[src/rtl/mem_port_arbiter_if.sv]
// Shared memory port bundle: fetch requester, data requester and memory side.
// The arbiter takes the slave view; the requesters and memory take the master view.
interface mem_port_arbiter_if;
    logic        getir_istek_i;
    logic [31:0] getir_adres_i;
    logic        getir_iptal_i;
    logic        getir_gecerli_o;
    logic [31:0] getir_deger_o;

    logic        veri_istek_i;
    logic        veri_yaz_i;
    logic [31:0] veri_adres_i;
    logic [31:0] veri_yaz_deger_i;
    logic [3:0]  veri_maske_i;
    logic        veri_gecerli_o;
    logic [31:0] veri_deger_o;

    logic        bellek_istek_o;
    logic        bellek_yaz_o;
    logic [31:0] bellek_adres_o;
    logic [31:0] bellek_yaz_deger_o;
    logic [3:0]  bellek_maske_o;
    logic        bellek_hazir_i;
    logic        bellek_gecerli_i;
    logic [31:0] bellek_deger_i;

    modport slave (
        input  getir_istek_i, getir_adres_i, getir_iptal_i,
        output getir_gecerli_o, getir_deger_o,
        input  veri_istek_i, veri_yaz_i, veri_adres_i,
        input  veri_yaz_deger_i, veri_maske_i,
        output veri_gecerli_o, veri_deger_o,
        output bellek_istek_o, bellek_yaz_o, bellek_adres_o,
        output bellek_yaz_deger_o, bellek_maske_o,
        input  bellek_hazir_i, bellek_gecerli_i, bellek_deger_i
    );

    modport master (
        output getir_istek_i, getir_adres_i, getir_iptal_i,
        input  getir_gecerli_o, getir_deger_o,
        output veri_istek_i, veri_yaz_i, veri_adres_i,
        output veri_yaz_deger_i, veri_maske_i,
        input  veri_gecerli_o, veri_deger_o,
        input  bellek_istek_o, bellek_yaz_o, bellek_adres_o,
        input  bellek_yaz_deger_o, bellek_maske_o,
        output bellek_hazir_i, bellek_gecerli_i, bellek_deger_i
    );
endinterface

[src/rtl/mem_port_arbiter.sv]
// Single-outstanding arbiter sharing one memory port between instruction
// fetch and load/store, data-priority with a bounded fetch starvation window.
module mem_port_arbiter #(
    parameter int AC_SINIR = 4
) (
    input  logic               clk_i,
    input  logic               rst_i,
    mem_port_arbiter_if.slave  bus
);

    typedef enum logic [1:0] {
        BOS,
        ISTEK,
        BEKLE,
        YANIT
    } durum_e;

    localparam logic [2:0] SINIR = 3'(AC_SINIR);

    durum_e      durum_q, durum_d;
    logic        sahip_getir_q, sahip_getir_d;
    logic [31:0] adres_q, adres_d;
    logic        yaz_q, yaz_d;
    logic [31:0] yaz_deger_q, yaz_deger_d;
    logic [3:0]  maske_q, maske_d;
    logic [2:0]  sayac_q, sayac_d;
    logic        iptal_q, iptal_d;
    logic [31:0] getir_deger_q, getir_deger_d;
    logic [31:0] veri_deger_q, veri_deger_d;

    logic        getir_kazanir;
    logic        yanit_al;

    always_comb begin
        durum_d       = durum_q;
        sahip_getir_d = sahip_getir_q;
        adres_d       = adres_q;
        yaz_d         = yaz_q;
        yaz_deger_d   = yaz_deger_q;
        maske_d       = maske_q;
        sayac_d       = sayac_q;
        iptal_d       = iptal_q;
        getir_deger_d = getir_deger_q;
        veri_deger_d  = veri_deger_q;
        getir_kazanir = 1'b0;
        yanit_al      = 1'b0;

        unique case (durum_q)
            BOS: begin
                if (!bus.getir_istek_i) begin
                    sayac_d = 3'd0;
                end
                if (bus.getir_istek_i || bus.veri_istek_i) begin
                    // Fetch only wins when data is idle or the window is spent.
                    getir_kazanir = bus.getir_istek_i &&
                                    (!bus.veri_istek_i || sayac_q >= SINIR);
                    durum_d       = ISTEK;
                    iptal_d       = 1'b0;
                    sahip_getir_d = getir_kazanir;
                    if (getir_kazanir) begin
                        adres_d     = bus.getir_adres_i;
                        yaz_d       = 1'b0;
                        yaz_deger_d = 32'd0;
                        maske_d     = 4'b0000;
                        sayac_d     = 3'd0;
                    end else begin
                        adres_d     = bus.veri_adres_i;
                        yaz_d       = bus.veri_yaz_i;
                        yaz_deger_d = bus.veri_yaz_deger_i;
                        maske_d     = bus.veri_maske_i;
                        if (bus.getir_istek_i && sayac_q < SINIR) begin
                            sayac_d = sayac_q + 3'd1;
                        end
                    end
                end
            end
            ISTEK: begin
                if (sahip_getir_q && bus.getir_iptal_i) begin
                    iptal_d = 1'b1;
                end
                if (bus.bellek_hazir_i) begin
                    if (bus.bellek_gecerli_i) begin
                        yanit_al = 1'b1;
                        durum_d  = YANIT;
                    end else begin
                        durum_d  = BEKLE;
                    end
                end
            end
            BEKLE: begin
                if (sahip_getir_q && bus.getir_iptal_i) begin
                    iptal_d = 1'b1;
                end
                if (bus.bellek_gecerli_i) begin
                    yanit_al = 1'b1;
                    durum_d  = YANIT;
                end
            end
            YANIT: begin
                durum_d = BOS;
            end
        endcase

        if (yanit_al) begin
            if (sahip_getir_q) begin
                getir_deger_d = bus.bellek_deger_i;
            end else if (!yaz_q) begin
                veri_deger_d = bus.bellek_deger_i;
            end
        end
    end

    always_ff @(posedge clk_i or posedge rst_i) begin
        if (rst_i) begin
            durum_q       <= BOS;
            sahip_getir_q <= 1'b0;
            adres_q       <= 32'd0;
            yaz_q         <= 1'b0;
            yaz_deger_q   <= 32'd0;
            maske_q       <= 4'b0000;
            sayac_q       <= 3'd0;
            iptal_q       <= 1'b0;
            getir_deger_q <= 32'd0;
            veri_deger_q  <= 32'd0;
        end else begin
            durum_q       <= durum_d;
            sahip_getir_q <= sahip_getir_d;
            adres_q       <= adres_d;
            yaz_q         <= yaz_d;
            yaz_deger_q   <= yaz_deger_d;
            maske_q       <= maske_d;
            sayac_q       <= sayac_d;
            iptal_q       <= iptal_d;
            getir_deger_q <= getir_deger_d;
            veri_deger_q  <= veri_deger_d;
        end
    end

    assign bus.bellek_istek_o     = (durum_q == ISTEK);
    assign bus.bellek_yaz_o       = yaz_q;
    assign bus.bellek_adres_o     = adres_q;
    assign bus.bellek_yaz_deger_o = yaz_deger_q;
    assign bus.bellek_maske_o     = maske_q;

    // A redirect in the response cycle itself still kills the strobe.
    assign bus.getir_gecerli_o = (durum_q == YANIT) && sahip_getir_q &&
                                 !iptal_q && !bus.getir_iptal_i;
    assign bus.veri_gecerli_o  = (durum_q == YANIT) && !sahip_getir_q;
    assign bus.getir_deger_o   = getir_deger_q;
    assign bus.veri_deger_o    = veri_deger_q;

endmodule
[src/flat_wrapper.sv]
// flat-port wrapper written by rule: the top's interface ports become plain ports
module mem_port_arbiter_flat 
#(
    parameter int AC_SINIR = 4
)
  (clk_i, rst_i, bus_getir_istek_i, bus_getir_adres_i, bus_getir_iptal_i, bus_getir_gecerli_o, bus_getir_deger_o, bus_veri_istek_i, bus_veri_yaz_i, bus_veri_adres_i, bus_veri_yaz_deger_i, bus_veri_maske_i, bus_veri_gecerli_o, bus_veri_deger_o, bus_bellek_istek_o, bus_bellek_yaz_o, bus_bellek_adres_o, bus_bellek_yaz_deger_o, bus_bellek_maske_o, bus_bellek_hazir_i, bus_bellek_gecerli_i, bus_bellek_deger_i);
  mem_port_arbiter_if bus_i ();
  input  logic clk_i;
  input  logic rst_i;
  input wire logic [$bits(bus_i.getir_istek_i)-1:0] bus_getir_istek_i;
  input wire logic [$bits(bus_i.getir_adres_i)-1:0] bus_getir_adres_i;
  input wire logic [$bits(bus_i.getir_iptal_i)-1:0] bus_getir_iptal_i;
  output wire logic [$bits(bus_i.getir_gecerli_o)-1:0] bus_getir_gecerli_o;
  output wire logic [$bits(bus_i.getir_deger_o)-1:0] bus_getir_deger_o;
  input wire logic [$bits(bus_i.veri_istek_i)-1:0] bus_veri_istek_i;
  input wire logic [$bits(bus_i.veri_yaz_i)-1:0] bus_veri_yaz_i;
  input wire logic [$bits(bus_i.veri_adres_i)-1:0] bus_veri_adres_i;
  input wire logic [$bits(bus_i.veri_yaz_deger_i)-1:0] bus_veri_yaz_deger_i;
  input wire logic [$bits(bus_i.veri_maske_i)-1:0] bus_veri_maske_i;
  output wire logic [$bits(bus_i.veri_gecerli_o)-1:0] bus_veri_gecerli_o;
  output wire logic [$bits(bus_i.veri_deger_o)-1:0] bus_veri_deger_o;
  output wire logic [$bits(bus_i.bellek_istek_o)-1:0] bus_bellek_istek_o;
  output wire logic [$bits(bus_i.bellek_yaz_o)-1:0] bus_bellek_yaz_o;
  output wire logic [$bits(bus_i.bellek_adres_o)-1:0] bus_bellek_adres_o;
  output wire logic [$bits(bus_i.bellek_yaz_deger_o)-1:0] bus_bellek_yaz_deger_o;
  output wire logic [$bits(bus_i.bellek_maske_o)-1:0] bus_bellek_maske_o;
  input wire logic [$bits(bus_i.bellek_hazir_i)-1:0] bus_bellek_hazir_i;
  input wire logic [$bits(bus_i.bellek_gecerli_i)-1:0] bus_bellek_gecerli_i;
  input wire logic [$bits(bus_i.bellek_deger_i)-1:0] bus_bellek_deger_i;
  assign bus_i.getir_istek_i = bus_getir_istek_i;
  assign bus_i.getir_adres_i = bus_getir_adres_i;
  assign bus_i.getir_iptal_i = bus_getir_iptal_i;
  assign bus_getir_gecerli_o = bus_i.getir_gecerli_o;
  assign bus_getir_deger_o = bus_i.getir_deger_o;
  assign bus_i.veri_istek_i = bus_veri_istek_i;
  assign bus_i.veri_yaz_i = bus_veri_yaz_i;
  assign bus_i.veri_adres_i = bus_veri_adres_i;
  assign bus_i.veri_yaz_deger_i = bus_veri_yaz_deger_i;
  assign bus_i.veri_maske_i = bus_veri_maske_i;
  assign bus_veri_gecerli_o = bus_i.veri_gecerli_o;
  assign bus_veri_deger_o = bus_i.veri_deger_o;
  assign bus_bellek_istek_o = bus_i.bellek_istek_o;
  assign bus_bellek_yaz_o = bus_i.bellek_yaz_o;
  assign bus_bellek_adres_o = bus_i.bellek_adres_o;
  assign bus_bellek_yaz_deger_o = bus_i.bellek_yaz_deger_o;
  assign bus_bellek_maske_o = bus_i.bellek_maske_o;
  assign bus_i.bellek_hazir_i = bus_bellek_hazir_i;
  assign bus_i.bellek_gecerli_i = bus_bellek_gecerli_i;
  assign bus_i.bellek_deger_i = bus_bellek_deger_i;
  mem_port_arbiter #(.AC_SINIR(AC_SINIR)) u_core (.clk_i(clk_i), .rst_i(rst_i), .bus(bus_i));
endmodule
[config.mk]
export PLATFORM = ihp-sg13g2
export DESIGN_NAME = mem_port_arbiter_flat
export DESIGN_NICKNAME = d
export VERILOG_FILES = /design/src/rtl/mem_port_arbiter_if.sv /design/src/rtl/mem_port_arbiter.sv /design/src/flat_wrapper.sv
export SDC_FILE = /design/constraint.sdc
export NUM_CORES = 1
export LEC_CHECK = 0
export BUFFER_PORTS_ARGS = -buffer_cell sg13g2_buf_4
export CORE_UTILIZATION = 49
export DETAILED_ROUTE_END_ITERATION = 12
export PLACE_DENSITY_LB_ADDON = 0.15
export SLEW_MARGIN = 20
export SYNTH_ARGS = -nofsm -noshare
export SYNTH_HDL_FRONTEND = slang
export SYNTH_SLANG_ARGS = --single-unit
export TNS_END_PERCENT = 5
[constraint.sdc]
create_clock -name clk_i -period 4.9 [get_ports clk_i]
set_clock_uncertainty 0.15 [all_clocks]
set_input_delay 1.47 -clock clk_i [delete_from_list [all_inputs] [get_ports clk_i]]
set_output_delay 1.47 -clock clk_i [all_outputs]
set_load 0.01 [all_outputs]
# Word-level counts from Yosys, hierarchy flattened
# Cells that the tools add are included.
[word_totals] out_inout_bits=136 word_cells=62 reg_bits=140 input_bits=140
[classes] n_mux=19 eq_ne=7 reduce_logical=21 n_bitwise=2 magnitude_cmp=2 add_sub_neg=1
[ops] cell="$mux 32" n=2
[ops] cell="$mux 3" n=4
[ops] cell="$reduce_and 3->1" n=3
[ops] cell="$pmux 2 s4" n=1
[ops] cell="$logic_and 1x1->1" n=7
[ops] cell="$mux 1" n=6
[ops] cell="$mux 2" n=3
[ops] cell="$ne 2x1->1 const B" n=3
[ops] cell="$eq 2x2->1 const B" n=2
[ops] cell="$logic_not 1->1" n=4
[ops] cell="$mux 4" n=1
[ops] cell="$pmux 1 s2" n=2
[ops] cell="$reduce_and 2->1" n=2
[ops] cell="$add 3x1->3 const B" n=1
[ops] cell="$ge 3x3->1 const B" n=1
[ops] cell="$lt 3x3->1 const B" n=1
[ops] cell="$eq 2x1->1 const B" n=1
[ops] cell="$logic_not 2->1" n=1
[ops] cell="$logic_or 1x1->1" n=2
[ops] cell="$ne 2x2->1 const B" n=1
[ops] cell="$not 1->1" n=2
[ops] cell="$reduce_bool 2->1" n=1
[ops] cell="$reduce_or 2->1" n=1

# Depth between registers and ports, before layout
# Gate-level depths: netlist of the first run.
[logic_depth] ltp_word=5 mapped_depth=8 depth_no_buf=4

# Worst setup path before layout of the first run
# Ideal clock, no wire load.
[synth_path] path_type="input to output" start="input port bus_getir_iptal_i" end="output port bus_getir_gecerli_o" stages=1 t_arrival_ns=1.682 n_path_buf=0 slack_ns=1.598 required_time_ns=3.280 cell_sequence="nor4_1"
[synth_via] elab_chain_len=2
[synth_rtl] item="start: declaration" line="flat_wrapper.sv:12" rtl="input wire logic [$bits(bus_i.getir_iptal_i)-1:0] bus_getir_iptal_i;"
[synth_rtl] item="$logic_not 1->1" line="mem_port_arbiter.sv:147" rtl="!iptal_q && !bus.getir_iptal_i;"
[synth_rtl] item="$logic_and 1x1->1" line="mem_port_arbiter.sv:147"
[synth_rtl] item="end: declaration" line="flat_wrapper.sv:13" rtl="output wire logic [$bits(bus_i.getir_gecerli_o)-1:0] bus_getir_gecerli_o;"
# No other way between the ends.

# Final worst setup path of the first run
# Ends and elaborated chain as after synthesis.

==> results of run 1 <==
worst paths after layout:
path	startpoint	to	slack, ns
hold reg to reg	u_core.bus.bellek_maske_o[2]	u_core.bus.bellek_maske_o[2]	0.13
hold / removal	u_core.bus.bellek_maske_o[2]	u_core.bus.bellek_maske_o[2]	0.13
setup / recovery	bus_getir_iptal_i	bus_getir_gecerli_o	1.41
max in group asynchronous	rst_i	u_core.bus.getir_deger_o[3]	2.28
min in group asynchronous	rst_i	u_core.bus.bellek_yaz_deger_o[17]	1.31
setup reg to reg	u_core.durum_q[0]	u_core.bus.veri_deger_o[1]	3.03
flip-flops by register name (all words and copies together), names as in the netlist:
register,flops
u_core.bus.bellek_maske_o,4
u_core.bus.getir_deger_o,32
u_core.sayac_q,3
u_core.durum_q,2
u_core.sahip_getir_q,1
u_core.iptal_q,1
u_core.bus.bellek_yaz_o,1
u_core.bus.bellek_adres_o,32
u_core.bus.bellek_yaz_deger_o,32
u_core.bus.veri_deger_o,32
synthesized netlist by cell type, drive strengths merged:
cell / n / area, um^2
nor4: 1 / 10.9
a21oi: 35 / 323
nor3: 1 / 9.07
a22oi: 33 / 358
nand2: 78 / 566
nand3b: 3 / 38.1
mux2: 64 / 1160
nor2b: 1 / 9.07
o21ai: 42 / 381
nand3: 3 / 27.2
and2: 2 / 18.1
nor2: 4 / 36.3
xor2: 1 / 14.5
buf: 33 / 501
inv: 75 / 408
or2: 1 / 9.07
nand2b: 4 / 36.3
dfrbpq: 140 / 6860
power by group:
part           total, mW  switching, mW  internal [mW]
combinational       1.41          0.601          0.809
clock               1.38          0.408          0.973
sequential          2.48          0.205           2.28
worst max-delay path, cell delays in order:
cell and delay, ns:
sg13g2_buf_4 0.06, sg13g2_nor4_1 0.18, sg13g2_buf_4 0.16
logic make-up after synthesis:
kind of cell    after synthesis  share of synthesized area
compound gates              110                     0.0986
xor+xnor                      1                    0.00135
buf+inv                     108                     0.0844
flops                       140                      0.637
mux                          64                      0.108
simple gates                 98                     0.0706
metal layers:
layer,wire length (um),track usage,up-vias
Metal3,11500,0.162,64
Metal1,-,-,2550
Metal5,0,0,-
Metal4,360,0,0
Metal2,14500,0.271,2247
layout by cell type (no fill, tap or decap):
cell type / count
sg13g2_nand3b_1: 3
sg13g2_nor2b_1: 1
sg13g2_nor4_1: 1
sg13g2_buf_16: 16
sg13g2_nand2b_1: 4
sg13g2_dfrbpq_1: 140
sg13g2_xor2_1: 1
sg13g2_nand3_1: 3
sg13g2_a21oi_1: 34
sg13g2_buf_1: 61
sg13g2_or2_1: 1
sg13g2_a21oi_2: 1
sg13g2_nor2_2: 2
sg13g2_buf_8: 33
sg13g2_a22oi_1: 33
sg13g2_nor2_1: 2
sg13g2_nand2_1: 78
sg13g2_mux2_1: 64
sg13g2_nor3_1: 1
sg13g2_buf_4: 275
sg13g2_inv_1: 87
sg13g2_o21ai_1: 42
sg13g2_and2_1: 2
area by class of cell:
class / instances / area (um^2)
sequential: 140 / 6860
clock inverter: 12 / 65.3
multi-input combinational: 273 / 3000
clock buffer: 49 / 1500
fill: 836 / 4970
timing repair buffer: 336 / 4430
inverter: 75 / 408
metrics by stage:
| stage | instance area [um^2] | std cells | hold slack [ns] |
|---|---|---|---|
| finish | 16300 | 885 | 0.134 |
| global route | 16300 | 885 | 0.157 |
| CTS | 16300 | 885 | 0.137 |
| detailed placement | 14700 | 824 | 0.130 |
| global placement | 14700 | 824 | 0.126 |
| floorplan | 10800 | 521 | 0.118 |
==> metrics.sh, run 1 <==
RUN_STATUS='complete, but fails checks'
VIOLATIONS='fanout limit'
SLEW_VIOL_FINAL=0
FINAL_LAYOUT_SIZE_SUFFIX_GT1_FRAC=0.369
ROUTED-VIA-COUNT=4861
WIRE_PER_INST_UM=29.8
YOSYSUNIQUECELLTYPES=24
ANTENNA_LEFT=0
MAX_FREQ_GHz=0.286
IO_PINS=276
SYN2LAYOUT_AREA_GROWTH_PCT=51.1
SYN_NETS=661
AVGSYNTHCELLAREA_UM2=20.7
CORE_REGION_AREA_MM2=0.0212
ROUTE.DETAILED.VIAS_PER_INST=5.49
REPORT.FINAL.SETUP_VIOL=0
ANTENNA_CELLS=0
CTS-BUFFERS-INSERTED=49
DIE_AREA_MM2=0.0336
DRT_ITER0_MARKERS=256
CTSHOLDBUFFERS=0
REQUIRED_NS=3.28
YOSYSSEQAREASHARE=0.637
CRITICAL_PATH_CLASS='in -> out'
LAYOUT_SETUP_WS_NS=1.41
NUMBER_OF_PLACEMENT_ROWS=38
FIRST_GLOBAL_VIAS=5279
CLOCK_SINK_COUNT=140
CRITICAL_PATH.ENDPOINT_TYPE='primary output'
P_TOTAL_mW=5.28
TOTAL_ROUTING_RESOURCE_UTILIZATION_AFTER_GLOBAL_ROUTING=0.105
WORST_SLEW_PIN_SLEW_NS=0.346
ROOT_BUFFER='sg13g2_buf_8'
SLEW_HEADROOM=0.862
STARTING_DENSITY=0.507
DP_HPWL_MM=21.7
GRT_PASS1_WL_MM=39.7
N_TAP_CELL=0
CRIT_FANOUT=2
LAYOUT_MIN_CYCLE_TIME_NS=3.49
MIN_PERIOD_OVER_PERIOD=0.713
MIN-DELAY-PATH-CLASS='reg -> reg'
SYNTH.CELL_AREA_MM2=0.0108
FINALWEIGHTEDCONGESTION=0.595
CP.ARRIVAL_NS=1.87
R2R_CELLS=7
NETS=1015
NETLIST_INSTANCES=521
HOLD_DEPTH=2
DIE-WIDTH_UM=183
IR_DROP_mV=2.28
SETUP.WORST_PATH.START_CLASS='input pin'
PWR_DENSITY_CELL_mW_PER_MM2=324
CLOCK_TRANSITION_TIME_AT_THE_FLIP_FLOP_CLOCK_PINS_OF_THE_WORST_SETUP_AND_HOLD_PATHS_NS=0.02
TOTALNEGATIVESETUPSLACK_NS=0
POST-PLACE-WS_NS=1.40
FINALWIRELENGTH_MM=26.3
SYNTH-SEQ-CELLS=140
DRC_ERRORS=0
ANTENNA_FOUND_INITIAL=0
YOSYS_WARNINGS=1
DRT_PASS1_ITERATIONS=4
FINAL_CORE_UTILIZATION=0.766
RSZ0062_AT_GRT='no'
CLOCK_LATENCY_NS=0.36
POST_CTS_SETUP_BUFFERS=0
LEAKAGE_nW=482
CLOCK_PATH_BUFFERS=3
PORT-BUFFER-COUNT=275
DIE_Y_UM=183
NUMBER_OF_VIOLATIONS_OF_THE_MAX_CAPACITANCE_LIMIT=0
GRT_START_MAX_NET_PINS=17
OVERFLOW=0
REPORT.FINAL.HOLD_VIOL_COUNT=0
TRITONCTS='built'
CTSRESIZECOUNT=0
HTREEDEPTH=5
NUMBER_OF_MAX_FANOUT_VIOLATIONS_IN_THE_FINAL_REPORT=1
Power figures use the tool's default switching activity.
==> run 2, diff against run 1 <==
ABC_AREA = 1   (was not set)
CORE_UTILIZATION = 45   (was 49)
clock period = 2.8 ns   (was 4.9 ns; I/O delays follow)
==> run 2 against run 1 <==
Net effect: the flow still finishes with violations (fanout limit); count of clock-buffer cells in the layout unchanged; combinational power grew 82%; synthesized cell count rose by 35%; setup slack got worse by 0.75 ns; worst hold slack gained 0.0015 ns; sequential power up 73%; register-to-register slack got worse by 1.8 ns; power increased by 76%; global-route usage shrank 0.28 points; first-iteration DRC count is 8.2% lower; area after synthesis rose by 6.9%; critical endpoint unchanged; highest routed layer unchanged.
==> metrics.sh, run 2 <==
PORT-BUFFER-COUNT=275  # unchanged
CRIT_PATH_CAPTURE='bus_getir_gecerli_o'
REQUIRED_NS=1.81  # -1.47 ns
FINALWEIGHTEDCONGESTION=0.596  # about the same
ROUTED-VIA-COUNT=5842  # +20%
WORST_SLEW_PIN_SLEW_NS=0.411  # +0.0645 ns
WIRE_PER_INST_UM=27.0  # -9.3%
GRT_START_MAX_NET_PINS=17  # unchanged
YOSYSSEQAREASHARE=0.596  # -0.0411
SYNTH_AREA_LEADERS='sg13g2_dfrbpq_1 (60%), sg13g2_nand2_1 (17%), sg13g2_nand3_1 (8.0%), sg13g2_nand2b_1 (5.1%), sg13g2_o21ai_1 (3.5%)'
TRITONCTS='built'
HIGHEST_COUNT_CELLS_IN_THE_LAYOUT_IGNORING_FILL_AND_TAPS='sg13g2_buf_4 (276), sg13g2_nand2_1 (274), sg13g2_dfrbpq_1 (140), sg13g2_nand3_1 (101), sg13g2_buf_1 (92)'
TOTALNEGATIVESETUPSLACK_NS=0  # unchanged
DRC_ERRORS=0  # unchanged
MULTIINPUTGATEAREA_MM2=0.00406  # +35%
CRITICAL_PATH.REG2REG.STARTPOINT='u_core.durum_q[0]'
WORSTPATHBUFFERINVERTERCOUNT=2  # unchanged
CLOCK_TRANSITION_TIME_AT_THE_FLIP_FLOP_CLOCK_PINS_OF_THE_WORST_SETUP_AND_HOLD_PATHS_NS=0.02  # about the same
LAYOUT_FILLERS=1162  # +39%
OVERFLOW=0  # unchanged
LAYOUT_MIN_CYCLE_TIME_NS=2.15
NUMBER_OF_VIOLATIONS_OF_THE_MAX_CAPACITANCE_LIMIT=0  # unchanged
MIN-DELAY-PATH-CLASS='reg -> reg'
FINALWIRELENGTH_MM=29.2  # +11%
CRITICAL-PATH-TOP-CELL-BY-COUNT='sg13g2_buf_4'
REPORT.FINAL.HOLD_VIOL_COUNT=0  # unchanged
ROOT_BUFFER='sg13g2_buf_8'
R2R_CELLS=8  # +1
HTREEDEPTH=5  # unchanged
SETUP.WORST_PATH.START_CLASS='input pin'
PWR_DENSITY_CELL_mW_PER_MM2=538  # +66%
YOSYS_WARNINGS=1  # unchanged
ANTENNA_LEFT=0  # unchanged
FINAL-INSTANCE-COUNT-EXCL-FILL=1083  # +22%
DRT_ITER0_MARKERS=235  # -8.2%
CTS-BUFFERS-INSERTED=49  # unchanged
FIRST_GLOBAL_VIAS=6287  # +19%
CRIT_FANOUT=2  # unchanged
RSZ0062_AT_GRT='no'
STARTING_DENSITY=0.466  # -0.0410
TOTAL_ROUTING_RESOURCE_UTILIZATION_AFTER_GLOBAL_ROUTING=0.103  # -0.00276
RRSETUPSLACK_NS=1.24  # -1.79 ns
SYNTH-SEQ-CELLS=140  # unchanged
YOSYSTOPAREACELLSHARE=0.596  # -0.0411
FINAL_LAYOUT_SIZE_SUFFIX_GT1_FRAC=0.305  # -0.0648
YOSYSMOSTFREQUENTCELL='sg13g2_nand2_1'
DIE_Y_UM=195  # +6.4%
CLOCK_LATENCY_NS=0.37  # about the same
CRITICAL_PATH.CELL_CHAIN='buf_4, nor3_1, buf_4'
CTSRESIZECOUNT=0  # unchanged
CELL_TYPE_CONTRIBUTING_THE_MOST_TOTAL_CELL_AREA_AFTER_SYNTHESIS='sg13g2_dfrbpq_1'
POST_CTS_SETUP_BUFFERS=0  # unchanged
SYN2LAYOUT_AREA_GROWTH_PCT=49.9
RUN_STATUS='complete, but fails checks'
CRITICAL_PATH.ENDPOINT_TYPE='primary output'
CP.ARRIVAL_NS=1.16  # -0.71 ns
VIOLATIONS='fanout limit'
SYNTH_COMMONEST_CELLS='sg13g2_nand2_1 (274), sg13g2_dfrbpq_1 (140), sg13g2_nand3_1 (101), sg13g2_nand2b_1 (65), sg13g2_o21ai_1 (44)'
HOLDCRITSTARTPOINT='u_core.bus.veri_deger_o[6]'
SYNTH.CELL_AREA_MM2=0.0115  # +6.9%
AVGSYNTHCELLAREA_UM2=16.4  # -21%
ANTENNA_FOUND_INITIAL=0  # unchanged
N_TAP_CELL=0  # unchanged
DIE_AREA_MM2=0.0380  # +13%
PLACE.DETAILED.INSTANCES=1022  # +24%
CORE_REGION_AREA_MM2=0.0247  # +16%
NUMBER_OF_MAX_FANOUT_VIOLATIONS_IN_THE_FINAL_REPORT=1  # unchanged
CRITICAL_PATH_CLASS='in -> out'
MOSTFREQUENTLAYOUTCELL='sg13g2_buf_4'
MAX_FREQ_GHz=0.466
POST-PLACE-WS_NS=0.665  # -0.738 ns
CRITICAL-PATH-TOP-DELAY-FAMILY='buffers and inverters'
LEAKAGE_nW=623  # +29%
IR_DROP_mV=6.89  # +200%
DRT_PASS1_ITERATIONS=4  # unchanged
FF_LATCH_AREA_MM2=0.00686  # unchanged
YOSYSUNIQUECELLTYPES=18  # -25%
DOMINANT_SYNTHESIZED_FLOP_CELL='sg13g2_dfrbpq_1'
NETS=1213  # +20%
SYN_NETS=842  # +27%
DP_HPWL_MM=23.8  # +9.9%
CPMAXSTAGEDELAYCELL='sg13g2_buf_4'
CTSHOLDBUFFERS=0  # unchanged
WORST-PATH-STAGES=3  # unchanged
REPORT.FINAL.SETUP_VIOL=0  # unchanged
MIN_PERIOD_OVER_PERIOD=0.767
ROUTE.DETAILED.VIAS_PER_INST=5.39  # -1.8%
GRT_PASS1_WL_MM=44.2  # +11%
NUMBER_OF_PLACEMENT_ROWS=41  # +7.9%
NETLIST_INSTANCES=702  # +35%
DIE-WIDTH_UM=195  # +6.4%
SLEW_VIOL_FINAL=0  # unchanged
ANTENNA_CELLS=0  # unchanged
WORST_SETUP_PATH_STARTPOINT='bus_getir_iptal_i'
MAX_STAGE_DELAY_NS=0.13  # -0.05 ns
R2R_END='u_core.bus.bellek_adres_o[13]'
SLEW_HEADROOM=0.836  # -0.0257
IO_PINS=276  # unchanged
CLOCK_PATH_BUFFERS=3  # unchanged
CLOCK_SINK_COUNT=140  # unchanged
LAYOUT_SETUP_WS_NS=0.653  # -0.753 ns
[run 2: tightest hold or removal path: stages, from the launching register on]
cell and delay [ns]:
sg13g2_dfrbpq_1 0.17, sg13g2_nand2_1 0.04, sg13g2_nand2_1 0.04
[run 2: layout make-up]
type,instances,area share
inverters,10,0.00358
flip-flops and latches,140,0.398
repair buffers,370,0.273
clock buffers,49,0.0872
clock inverters,12,0.00379
multi-input cells,502,0.235
[run 2: logic make-up after synthesis]
| kind of cell | after synthesis | synth area share |
|---|---|---|
| and+or+nand+nor | 453 | 0.313 |
| xor gates and xnor gates | 2 | 0.00252 |
| buffers and inverters | 60 | 0.0517 |
| AOI/OAI and AO/OA | 47 | 0.0370 |
| DFF | 140 | 0.596 |
[run 2: stage by stage]
step                power, mW  utilization  hold WS (ns)  cell area (um^2)
floorplan                5.41            -         0.120             11500
global placement         6.85        0.635         0.128             15700
detailed placement       6.91        0.635         0.131             15700
CTS                      9.35        0.699         0.139             17300
global route             9.72        0.699         0.150             17300
finish                   9.28        0.699         0.135             17300
[run 2: per-layer routing]
layer   vias to the layer above  share of wire  wire [um]  global-route usage
Metal3                       92           0.48      14100               0.177
Metal5                        -              0          0                   0
Metal1                     3122              -          -                   -
Metal2                     2628           0.49      14400               0.235
Metal4                        0          0.027        800             0.00406
[run 2: report_power, final]
group	internal (mW)	total [mW]	switching (mW)
clock	1.70	2.42	0.712
combinational	1.30	2.56	1.26
sequential	3.96	4.30	0.340
[run 2: worst min path at each step]
stage                                        to  cells after the start  slack, ns
2_1_floorplan                 u_core.sayac_q[1]                      2       0.12
3_3_place_gp         u_core.bus.veri_deger_o[3]                      2       0.13
3_5_place_dp        u_core.bus.veri_deger_o[10]                      2       0.13
4_1_cts              u_core.bus.veri_deger_o[6]                      2       0.14
5_1_grt        u_core.bus.bellek_yaz_deger_o[9]                      2       0.15
6_report             u_core.bus.veri_deger_o[6]                      2       0.14
